--- config.mk ---
export PLATFORM = ihp-sg13g2
export DESIGN_NAME = ldpc_iter_ctrl
export DESIGN_NICKNAME = d
export VERILOG_FILES = /design/src/rtl/ldpc_iter_ctrl.sv
export SDC_FILE = /design/constraint.sdc
export NUM_CORES = 1
export LEC_CHECK = 0
export ABC_CLOCK_PERIOD_IN_PS = 1700
export BUFFER_PORTS_ARGS = -buffer_cell sg13g2_buf_4
export CORE_MARGIN = 17
export CORE_UTILIZATION = 30
export DETAILED_ROUTE_END_ITERATION = 12
export PLACE_DENSITY = 0.55
export REMOVE_ABC_BUFFERS = 1
export SYNTH_ARGS = -nofsm -noshare
export SYNTH_HDL_FRONTEND = slang
export SYNTH_SLANG_ARGS = --single-unit
--- constraint.sdc ---
create_clock -name clk -period 1.7 [get_ports clk]
set_clock_uncertainty 0.2 [all_clocks]
set_input_delay 0 -clock clk [delete_from_list [all_inputs] [get_ports clk]]
set_output_delay 0 -clock clk [all_outputs]
set_load 0.01 [all_outputs]
--- src/rtl/ldpc_iter_ctrl.sv ---
// Top-level sequencer for the LDPC decoder core. It runs IDLE -> DATA_IN -> ITER -> DATA_OUT.
// All outputs are registered, so done goes high on the cycle after the final word is accepted.
module ldpc_iter_ctrl #(
  parameter int CNT_W     = 13,
  parameter int ITER_W    = 5,
  parameter int PH_W      = 2,
  parameter int PHASES    = 3,
  parameter int ITER_LEN  = 4608,
  parameter int MIN_ITER  = 1,
  parameter int OUT_LEN_0 = 6912,
  parameter int OUT_LEN_1 = 4608,
  parameter int OUT_LEN_2 = 5760,
  parameter int OUT_LEN_3 = 6336
) (
  input  logic              clk,
  input  logic              reset,
  input  logic              sync_in,
  input  logic [1:0]        rate,
  input  logic [ITER_W-1:0] max_iter,
  input  logic              early_en,
  input  logic              syndrome_ok,
  input  logic              out_ready,
  input  logic              abort,
  output logic [3:0]        fsm_state,
  output logic [PH_W-1:0]   phase,
  output logic [CNT_W-1:0]  cnt,
  output logic [ITER_W-1:0] num_iter,
  output logic              iter_first,
  output logic              iter_end,
  output logic              busy,
  output logic              out_valid,
  output logic              converged,
  output logic              done,
  output logic              overrun
);

  typedef enum logic [3:0] {
    S_IDLE     = 4'b0001,
    S_DATA_IN  = 4'b0010,
    S_ITER     = 4'b0100,
    S_DATA_OUT = 4'b1000
  } state_t;

  localparam logic [CNT_W:0] ITER_LAST = (CNT_W+1)'(ITER_LEN - 1);

  state_t            state;
  logic              sync_q;
  logic [1:0]        rate_r;
  logic [ITER_W-1:0] max_iter_r;
  logic              early_en_r;

  logic              sync_fall;
  logic              sync_rise;
  logic [ITER_W:0]   iter_next;
  logic [ITER_W:0]   max_iter_eff;
  logic              stop_max;
  logic              stop_early;
  logic [CNT_W:0]    out_last;
  logic              last_word;
  logic              pre_iter_end;
  logic              phase_last;

  always_comb begin
    sync_fall    = sync_q & ~sync_in;
    sync_rise    = sync_in & ~sync_q;
    iter_next    = {1'b0, num_iter} + 1'b1;
    max_iter_eff = (max_iter_r == '0) ? (ITER_W+1)'(1) : {1'b0, max_iter_r};
    stop_max     = (iter_next == max_iter_eff);
    stop_early   = early_en_r & syndrome_ok & (iter_next >= (ITER_W+1)'(MIN_ITER));
    out_last     = (CNT_W+1)'(OUT_LEN_0 - 1);
    case (rate_r)
      2'd0:    out_last = (CNT_W+1)'(OUT_LEN_0 - 1);
      2'd1:    out_last = (CNT_W+1)'(OUT_LEN_1 - 1);
      2'd2:    out_last = (CNT_W+1)'(OUT_LEN_2 - 1);
      default: out_last = (CNT_W+1)'(OUT_LEN_3 - 1);
    endcase
    last_word    = ({1'b0, cnt} == out_last);
    pre_iter_end = ({1'b0, cnt} == ITER_LAST - 1'b1);
    phase_last   = (phase == PH_W'(PHASES));
  end

  // Output handshake: a word transfers on every cycle where out_valid and out_ready are both
  // high. Once raised, out_valid stays high until the last word transfers or an abort occurs.
  always_ff @(posedge clk) begin
    if (reset) begin
      state      <= S_IDLE;
      sync_q     <= 1'b0;
      rate_r     <= '0;
      max_iter_r <= '0;
      early_en_r <= 1'b0;
      phase      <= '0;
      cnt        <= '0;
      num_iter   <= '0;
      iter_first <= 1'b0;
      iter_end   <= 1'b0;
      busy       <= 1'b0;
      out_valid  <= 1'b0;
      converged  <= 1'b0;
      done       <= 1'b0;
      overrun    <= 1'b0;
    end else begin
      sync_q   <= sync_in;
      done     <= 1'b0;
      overrun  <= 1'b0;
      iter_end <= 1'b0;
      if (abort) begin
        // num_iter and converged are left alone so the aborted frame can be inspected
        state     <= S_IDLE;
        cnt       <= '0;
        phase     <= '0;
        busy      <= 1'b0;
        out_valid <= 1'b0;
      end else begin
        case (state)
          S_IDLE: begin
            if (sync_in) begin
              state      <= S_DATA_IN;
              rate_r     <= rate;
              max_iter_r <= max_iter;
              early_en_r <= early_en;
              num_iter   <= '0;
              converged  <= 1'b0;
              iter_first <= 1'b1;
            end
          end
          S_DATA_IN: begin
            if (sync_fall) begin
              state <= S_ITER;
              cnt   <= '0;
              phase <= PH_W'(1);
              busy  <= 1'b1;
            end
          end
          S_ITER: begin
            if (sync_rise) overrun <= 1'b1;
            phase <= phase_last ? PH_W'(1) : phase + 1'b1;
            // iter_end is high exactly while cnt sits on the last position of the iteration
            if (iter_end) begin
              cnt        <= '0;
              iter_first <= 1'b0;
              num_iter   <= (&num_iter) ? num_iter : num_iter + 1'b1;
              if (stop_max || stop_early) begin
                state     <= S_DATA_OUT;
                phase     <= '0;
                out_valid <= 1'b1;
                converged <= stop_early;
              end
            end else begin
              cnt      <= cnt + 1'b1;
              iter_end <= pre_iter_end;
            end
          end
          S_DATA_OUT: begin
            if (sync_rise) overrun <= 1'b1;
            if (out_ready) begin
              if (last_word) begin
                state     <= S_IDLE;
                cnt       <= '0;
                busy      <= 1'b0;
                out_valid <= 1'b0;
                done      <= 1'b1;
              end else begin
                cnt <= cnt + 1'b1;
              end
            end
          end
          default: state <= S_IDLE;
        endcase
      end
    end
  end

  assign fsm_state = state;

endmodule
--- ihp-sg13g2_excerpts/config.mk ---
# Excerpt of ihp-sg13g2/config.mk
# The design's config.mk overrides what is set with ?=.
export DONT_USE_CELLS += \
sg13g2_lgcp_1 \
sg13g2_sighold \
sg13g2_slgcp_1 \
sg13g2_dfrbp_2
export CORE_MARGIN ?= 17.5
export PLACE_DENSITY ?= 0.65
export MIN_ROUTING_LAYER    ?= Metal2
export MAX_ROUTING_LAYER    ?= Metal5
--- ihp-sg13g2_excerpts/tech.lef ---
# Excerpt of ihp-sg13g2/lef/sg13g2_tech.lef
LAYER Metal1
  TYPE ROUTING ;
  DIRECTION HORIZONTAL ;
  PITCH 0.42 ;
  WIDTH 0.16 ;
END Metal1
LAYER Metal2
  TYPE ROUTING ;
  DIRECTION VERTICAL ;
  PITCH 0.48 ;
  WIDTH 0.20 ;
END Metal2
LAYER Metal3
  TYPE ROUTING ;
  DIRECTION HORIZONTAL ;
  PITCH 0.42 ;
  WIDTH 0.20 ;
END Metal3
LAYER Metal4
  TYPE ROUTING ;
  DIRECTION VERTICAL ;
  PITCH 0.48 ;
  WIDTH 0.20 ;
END Metal4
LAYER Metal5
  TYPE ROUTING ;
  DIRECTION HORIZONTAL ;
  PITCH 0.42 ;
  WIDTH 0.20 ;
END Metal5
# Excerpt of ihp-sg13g2/lef/sg13g2_stdcell.lef
SITE CoreSite
  CLASS CORE ;
  SIZE 0.48 BY 3.78 ;
END CoreSite
--- ihp-sg13g2_excerpts/setRC.tcl ---
# Excerpt of ihp-sg13g2/setRC.tcl
# Resistance in kohm and capacitance in pF, per um of wire. Final timing uses extracted values instead.
set_layer_rc -layer Metal2 -resistance 2.53519E-03 -capacitance 1.69121E-04
set_layer_rc -layer Metal3 -resistance 1.54329E-03 -capacitance 1.82832E-04
set_layer_rc -layer Metal4 -resistance 6.31424E-04 -capacitance 1.66454E-04
set_layer_rc -layer Metal5 -resistance 6.84051E-04 -capacitance 8.57431E-05
set_wire_rc -signal -resistance 2.07259E-03 -capacitance 1.73072E-04
set_wire_rc -clock -resistance 2.48603E-03 -capacitance 1.44812E-04
--- ihp-sg13g2_excerpts/cells.lib ---
/* Parts of the Liberty data used for synthesis and timing (excerpt, values as in the source).
   Cells: for some kinds of gate, the type with the most total area after synthesis. Some cells of
   the worst setup path after synthesis are included. Delay tables are given for some arcs of that
   path, cut to the rows and columns near its slews and loads. Where several tables fit an arc's
   edges, the slowest sets its delay; tables that set no delay on this path are left out. Further
   tables are examples, with their first few index points only. Everything else is left out. */
/* ihp-sg13g2/lib/sg13g2_stdcell_typ_1p20V_25C.lib */
library (sg13g2_stdcell_typ_1p20V_25C) {
  delay_model : table_lookup;
  capacitive_load_unit (1,pf);
  leakage_power_unit : "1pW";
  time_unit : "1ns";
  voltage_unit : "1V";
  input_threshold_pct_fall : 50;
  input_threshold_pct_rise : 50;
  nom_temperature : 25;
  nom_voltage : 1.2;
  output_threshold_pct_fall : 50;
  output_threshold_pct_rise : 50;
  slew_lower_threshold_pct_fall : 20;
  slew_lower_threshold_pct_rise : 20;
  slew_upper_threshold_pct_fall : 80;
  slew_upper_threshold_pct_rise : 80;
  operating_conditions (sg13g2_stdcell_typ_1p20V_25C) {
    process : 1;
    temperature : 25;
    voltage : 1.2;
  }
  power_lut_template (POWER_7x7ds1) {
    variable_1 : input_transition_time;
    variable_2 : total_output_net_capacitance;
  }
  lu_table_template (TIMING_DELAY_7x7ds1) {
    variable_1 : input_net_transition;
    variable_2 : total_output_net_capacitance;
  }
  power_lut_template (passive_POWER_7x1ds1) {
    variable_1 : input_transition_time;
  }
  cell (sg13g2_a21oi_1) {
    area : 9.072;
    cell_leakage_power : 114.477;
    pin (Y) {
      direction : "output";
      function : "!((A1*A2)+B1)";
      internal_power () {
        related_pin : "B1";
        rise_power (POWER_7x7ds1) {
          index_1 ("0.0186, 0.0966");
          index_2 ("0.001, 0.0234, 0.039");
          values ( \
            "0.00220478, 0.00264468, 0.0026041", \
            "0.00214634, 0.00240001, 0.00244723" \
          );
        }
      }
    }
    pin (A1) {
      direction : "input";
      capacitance : 0.00301392;
      rise_capacitance : 0.00298592;
      fall_capacitance : 0.00304192;
    }
    pin (A2) {
      direction : "input";
      capacitance : 0.00304949;
      rise_capacitance : 0.00309582;
      fall_capacitance : 0.00300316;
    }
    pin (B1) {
      direction : "input";
      capacitance : 0.00287829;
      rise_capacitance : 0.0029488;
      fall_capacitance : 0.00280779;
    }
  }
  cell (sg13g2_a21oi_2) {
    area : 14.5152;
    pin (Y) {
      direction : "output";
      function : "!((A1*A2)+B1)";
      timing () {
        related_pin : "A2";
        timing_sense : negative_unate;
        timing_type : combinational;
        cell_rise (TIMING_DELAY_7x7ds1) {
          index_1 ("0.0186, 0.0966");
          index_2 ("0.001, 0.0468, 0.078");
          values ( \
            "0.0509954, 0.185723, 0.276053", \
            "0.0785486, 0.218856, 0.309313" \
          );
        }
      }
    }
    pin (A1) {
      direction : "input";
      capacitance : 0.00581304;
      rise_capacitance : 0.00575811;
      fall_capacitance : 0.00586796;
    }
    pin (A2) {
      direction : "input";
      capacitance : 0.00608028;
      rise_capacitance : 0.00617136;
      fall_capacitance : 0.0059892;
    }
    pin (B1) {
      direction : "input";
      capacitance : 0.00564011;
      rise_capacitance : 0.00578165;
      fall_capacitance : 0.00549856;
    }
  }
  cell (sg13g2_and3_1) {
    area : 12.7008;
    pin (X) {
      direction : "output";
      function : "(A*B*C)";
      timing () {
        related_pin : "B";
        timing_sense : positive_unate;
        timing_type : combinational;
        cell_rise (TIMING_DELAY_7x7ds1) {
          index_1 ("0.0186, 0.0966, 0.174");
          index_2 ("0.001, 0.0234");
          values ( \
            "0.0991048, 0.174572", \
            "0.129781, 0.205969", \
            "0.152556, 0.230409" \
          );
        }
      }
    }
    pin (A) {
      direction : "input";
      capacitance : 0.00253572;
      rise_capacitance : 0.0025286;
      fall_capacitance : 0.00254283;
    }
    pin (B) {
      direction : "input";
      capacitance : 0.00251441;
      rise_capacitance : 0.00255653;
      fall_capacitance : 0.00247229;
    }
    pin (C) {
      direction : "input";
      capacitance : 0.00252248;
      rise_capacitance : 0.00257661;
      fall_capacitance : 0.00246835;
    }
  }
  cell (sg13g2_buf_2) {
    area : 9.072;
    pin (X) {
      direction : "output";
      function : "A";
      timing () {
        related_pin : "A";
        timing_sense : positive_unate;
        timing_type : combinational;
        cell_rise (TIMING_DELAY_7x7ds1) {
          index_1 ("0.0186, 0.0966");
          index_2 ("0.001, 0.0468, 0.078");
          values ( \
            "0.0560683, 0.126202, 0.169967", \
            "0.0935084, 0.164723, 0.20844" \
          );
        }
      }
    }
    pin (A) {
      direction : "input";
      capacitance : 0.00261926;
      rise_capacitance : 0.002663;
      fall_capacitance : 0.00257552;
    }
  }
  cell (sg13g2_dfrbpq_1) {
    area : 48.9888;
    cell_leakage_power : 510.516;
    pin (Q) {
      direction : "output";
      function : "IQ";
    }
    pin (CLK) {
      direction : "input";
      capacitance : 0.00276968;
      rise_capacitance : 0.00296935;
      fall_capacitance : 0.00253673;
      internal_power () {
        rise_power (passive_POWER_7x1ds1) {
          index_1 ("0.0186, 0.0966, 0.174");
          values ( \
            "0.0110468, 0.0106605, 0.0106869" \
          );
        }
      }
    }
    pin (D) {
      direction : "input";
      capacitance : 0.00141962;
      rise_capacitance : 0.00140953;
      fall_capacitance : 0.00142972;
    }
    pin (RESET_B) {
      direction : "input";
      capacitance : 0.00508666;
      rise_capacitance : 0.00509659;
      fall_capacitance : 0.00507838;
    }
    ff (IQ,IQN) {
      clear : "RESET_B'";
      clocked_on : "CLK";
      next_state : "D";
    }
  }
  cell (sg13g2_nand2_1) {
    area : 7.2576;
    cell_leakage_power : 81.2456;
    pin (Y) {
      direction : "output";
      function : "!(A*B)";
    }
    pin (A) {
      direction : "input";
      capacitance : 0.00288593;
      rise_capacitance : 0.00292764;
      fall_capacitance : 0.00284422;
    }
    pin (B) {
      direction : "input";
      capacitance : 0.00297812;
      rise_capacitance : 0.00309603;
      fall_capacitance : 0.0028602;
    }
  }
  cell (sg13g2_or4_1) {
    area : 14.5152;
    pin (X) {
      direction : "output";
      function : "(A+B+C+D)";
      timing () {
        related_pin : "A";
        timing_sense : positive_unate;
        timing_type : combinational;
        cell_fall (TIMING_DELAY_7x7ds1) {
          index_1 ("0.0186, 0.0966");
          index_2 ("0.001, 0.0234");
          values ( \
            "0.186325, 0.273292", \
            "0.21251, 0.299456" \
          );
        }
      }
    }
    pin (A) {
      direction : "input";
      capacitance : 0.00258785;
      rise_capacitance : 0.00260102;
      fall_capacitance : 0.00257468;
    }
    pin (B) {
      direction : "input";
      capacitance : 0.00249715;
      rise_capacitance : 0.00253225;
      fall_capacitance : 0.00246206;
    }
    pin (C) {
      direction : "input";
      capacitance : 0.00246439;
      rise_capacitance : 0.00251537;
      fall_capacitance : 0.00241342;
    }
    pin (D) {
      direction : "input";
      capacitance : 0.00238229;
      rise_capacitance : 0.00248657;
      fall_capacitance : 0.00227801;
    }
  }
  cell (sg13g2_xnor2_1) {
    area : 14.5152;
    pin (Y) {
      direction : "output";
      function : "!(A^B)";
      timing () {
        related_pin : "B";
        timing_sense : positive_unate;
        timing_type : combinational;
        when : "A";
        cell_fall (TIMING_DELAY_7x7ds1) {
          index_1 ("0.0186, 0.0966, 0.174");
          index_2 ("0.001, 0.0234");
          values ( \
            "0.0719399, 0.16319", \
            "0.103958, 0.197621", \
            "0.124748, 0.219568" \
          );
        }
      }
    }
    pin (A) {
      direction : "input";
      capacitance : 0.00562179;
      rise_capacitance : 0.00565498;
      fall_capacitance : 0.0055886;
    }
    pin (B) {
      direction : "input";
      capacitance : 0.00508831;
      rise_capacitance : 0.00510961;
      fall_capacitance : 0.00506701;
    }
  }
}
* Use of the excerpt's cells after synthesis
Instances and area:
- dfrbpq_1 | count 40, area 1959.6 um^2
- a21oi_1 | count 28, area 254.0 um^2
- nand2_1 | count 32, area 232.2 um^2
- xnor2_1 | count 10, area 145.2 um^2
- and3_1 | count 4, area 50.8 um^2
- a21oi_2 | count 1, area 14.5 um^2
- or4_1 | count 1, area 14.5 um^2
- buf_2 | count 1, area 9.1 um^2
- types not in the excerpt (28) | count 138, area 1406.0 um^2
- total | count 255, area 4085.9 um^2

* Cell delays on the worst setup path before layout
Ideal clock, no wire load.
Start of the path: kind register to register, launch clock arrival 0.0000 ns
Arcs:
- dfrbpq_1 | pins CLK to Q, edges rise to rise, slew at the input 0.0000 ns, output load 0.0329 pF, arc delay 0.2388 ns
- inv_1 | pins A to Y, edges rise to fall, slew at the input 0.1412 ns, output load 0.0086 pF, arc delay 0.0768 ns
- or4_1 | pins A to X, edges fall to fall, slew at the input 0.0547 ns, output load 0.0060 pF, arc delay 0.2178 ns
- a21oi_2 | pins A2 to Y, edges fall to rise, slew at the input 0.0518 ns, output load 0.0156 pF, arc delay 0.1066 ns
- and3_1 | pins B to X, edges rise to rise, slew at the input 0.1015 ns, output load 0.0027 pF, arc delay 0.1369 ns
- buf_2 | pins A to X, edges rise to rise, slew at the input 0.0331 ns, output load 0.0236 pF, arc delay 0.0977 ns
- nand4_1 | pins C to Y, edges rise to fall, slew at the input 0.0593 ns, output load 0.0051 pF, arc delay 0.1253 ns
- xnor2_1 | pins B to Y, edges fall to fall, slew at the input 0.1060 ns, output load 0.0025 pF, arc delay 0.1127 ns
- and2_1 | pins B to X, edges fall to fall, slew at the input 0.0472 ns, output load 0.0014 pF, arc delay 0.0757 ns
End of the path: arrival time 1.1883 ns, required time 1.3832 ns, setup slack 0.1948 ns

==> impl_summary.txt <==
----------------------------------------------------
[Run status]
  Run status ... complete, no violations

[Worst setup path]
  RR Endpoint ... fsm_state[1]
  Req. time, crit path ... 1.58 ns
  Setup slack of the most critical reg-to-reg path ... 0.13 ns
  Worst path arrival time ... 1.46 ns
  Setup crit start kind ... register
  Nature of the critical path endpoint ... register
  Startpoint of the most critical setup path ... num_iter[2]
  R2R cell count ... 8
  Category of the most critical setup path ... reg2reg
  Origin of the critical flop-to-flop path ... num_iter[2]
  Top fanout value on the critical path ... 7

[Detailed routing]
  DR WL Metal3 ... 3.791 mm
  Per-cell routed wire length ... 21.65 µm
  Post-detailed-routing wire length ... 8.312 mm
  Vias after detailed routing ... 2060
  Pre-antenna DRT Iters ... 4
  Number of remaining DRC errors ... 0
  Number of DRC markers after the initial detailed-route iteration ... 64
  Wire length on Metal2 ... 4.432 mm
  Detail Route Antenna Nets ... 0
  Metal4 Wirelength ... 88 µm
  Topmost layer with routed signal wires ... Metal4
  Routed via count divided by cell count ... 5.365

[STA]
  Actual transition at the worst max-transition pin ... 0.3419 ns
  Unrepaired setup endpoints after global routing ... yes
  Final min period ... 1.571 ns
  Number of max-fanout violations in the final report ... 0
  Fmax ... 636.4 MHz
  Max Slew Vio Count ... 0
  Final number of setup-violating endpoints ... 0
  Final Hold Fails ... 0
  Final worst-path setup slack ... 0.1287 ns
  Final Cycle Share ... 0.9243
  Relative slew slack ... 0.8637

[Worst hold path]
  Hold Crit Class ... reg2reg
  Worst Hold End ... out_valid
  Hold Path Cell Cnt ... 2
  Hold Startpoint ... out_valid

[Logic synthesis]
  Proportion of synthesized chip area in sequential cells ... 0.4796
  FF+latch count, synth ... 40
  Cell area after technology mapping ... 0.004086 mm²
  Cells taking the most area after synthesis ... dfrbpq_1, a21oi_1, nand2_1
  Primary FF master, synth ... dfrbpq_1
  Mean post-synth cell area ... 16.02 µm²
  Cell taking the most area after synthesis ... dfrbpq_1
  Post-synth cell types ... 36
  Number of warnings reported in the yosys synthesis log ... 1
  Proportion of netlist area held by the largest area contributor ... 0.4796
  Gate count after technology mapping ... 255

[Placement]
  Number of port buffers ... 44
  Detailed placement HPWL ... 6.550 mm
  Weighted congestion reported at the end of routability-driven placement ... 0.4682
  Dpl ws ... 0.02795 ns
  Area post-placement ... 0.005060 mm²
  Cells after DPL ... 350

[Floorplanning]
  Die Ht ... 150.7 µm
  Core region area ... 0.01317 mm²
  Starting utilization of the core area ... 0.3102
  Row Count ... 30
  Total Die Area ... 0.02271 mm²
  Width of the chip ... 150.7 µm
  Tap cell instance count ... 0
  # IOs ... 45

[Final layout]
  Commonest cells after routing, fill and taps aside ... buf_4, tiehi, dfrbpq_1
  Most common cell after layout, fill and taps aside ... buf_4
  Non-filler cells in the finished layout ... 384
  Diodes inserted ... 0
  Total area of sequential cells ... 0.001963 mm²
  Area added between synthesis and finish ... 35.61%
  Fin area ... 0.005541 mm²
  Final core utilization ... 0.4207
  Share of final-layout standard cells stronger than drive strength 1 ... 0.1823
  Multi-input gate area ... 0.001987 mm²
  Layout filler cell count ... 847
  Total Nets Final ... 400

[Clock tree]
  Clk sinks ... 40
  Root Driver ... buf_4
  Reg clk slew, reported paths ... 0.04 ns
  Max H-tree Level ... 3
  Maximum number of buffers from clock root to sink ... 2
  Clock Latency Late Sink ... 0.23 ns
  Inserted Clock Buffers ... 9
  Clock tree from TritonCTS ... done

[Power and ir drop]
  Power per cell area ... 330.3 mW/mm²
  Pleak ... 501.2 nW
  Peak ir drop on the vdd network ... 0.003069 V

[Global route]
  Total routing usage reported by global routing ... 0.05335
  Largest net degree at the start of global routing ... 9
  Gr ovfl total ... 0
  Wire length of the first global-routing pass ... 13.50 mm
  Via count of the first global-routing pass ... 2194
  Number of antenna violations at the first check in global routing ... 0

[Job]
  Maxcap violations ... 0

----------------------------------------------------
==> synthesized netlist by cell type, drive strengths merged (2+ instances only) <==
| master | instances |
|---|---|
| nand3b | 5 |
| a221oi | 2 |
| and2 | 16 |
| nand3 | 11 |
| nand4 | 7 |
| a21o | 6 |
| or3 | 5 |
| inv | 7 |
| nand2b | 8 |
| and4 | 2 |
| nor4 | 5 |
| or2 | 3 |
| xor2 | 7 |
| a21oi | 29 |
| nor3 | 3 |
| nand2 | 32 |
| dfrbpq | 40 |
| buf | 8 |
| a22oi | 4 |
| o21ai | 8 |
| nor2 | 21 |
| and3 | 4 |
| xnor2 | 10 |
| nor2b | 9 |
==> final cells by class <==
| type | count | share of cell area |
|---|---|---|
| Multi-Input combinational cell | 199 | 0.3585 |
| Sequential cell | 40 | 0.3543 |
| Timing Repair Buffer | 89 | 0.2040 |
| Tie cell | 40 | 0.05239 |
| Clock buffer | 9 | 0.02358 |
| Inverter | 7 | 0.007204 |
==> worst max-delay path by stage <==
stage                    end  slack (ns)  cells past startpoint
6_report        fsm_state[1]        0.13                      8
5_1_grt         fsm_state[1]       -0.02                      8
4_1_cts        max_iter_r[2]       0.009                      7
3_5_place_dp    fsm_state[1]        0.03                      7
3_3_place_gp    fsm_state[1]       0.009                      7
2_1_floorplan   fsm_state[1]        0.20                      7
==> power breakdown <==
part	switching (W)	total [W]	internal (W)
clock	0.000210	0.000405	0.000194
sequential	0.00000808	0.00129	0.00128
combinational	0.0000633	0.000133	0.0000697
==> flip-flops by register name, summed over array words and instances, names as in the netlist <==
name / flops
early_en_r: 1
max_iter_r: 5
rate_r: 2
num_iter: 5
sync_q: 1
busy: 1
out_valid: 1
fsm_state: 4
overrun: 1
iter_end: 1
done: 1
cnt: 13
iter_first: 1
converged: 1
phase: 2
==> worst max-delay path, stage by stage (launching register included) <==
cell      delay (ns)
dfrbpq_2        0.24
xor2_1          0.15
mux2_1          0.19
a22oi_1         0.09
nand4_1         0.10
buf_2           0.11
a21oi_1         0.09
nand3_1         0.11
a221oi_1        0.16
==> metal layers <==
layer	vias to the layer above	track usage
Metal2	909	0.1292
Metal5	-	0
Metal3	18	0.08854
Metal4	0	0
Metal1	1133	-
==> per-stage QoR <==
step / hold slack, ns / setup TNS (ns) / power [W]
floorplan: -0.1473 / 0 / 0.001364
global route: 0.07988 / -0.01904 / 0.001907
global placement: -0.03718 / 0 / 0.001412
finish: 0.09216 / 0 / 0.001830
CTS: 0.09472 / 0 / 0.001841
detailed placement: -0.03403 / 0 / 0.001413
==> cell families after synthesis <==
kind of cell              synth area share
and+or+nand+nor                     0.3011
AOI/OAI and AO/OA                   0.1203
DFF                                 0.4796
xor gates and xnor gates           0.06039
buffers and inverters              0.03242
muxes                             0.004441
other                             0.001776
==> what timing repair did <==
action                                 CTS  global route
setup buffers                            0            10
setup endpoints to repair                0            13
hold buffers                            15             0
endpoints found under the hold margin   26             0
gates resized for setup                  0             7
(Power assumes the default switching activity.)
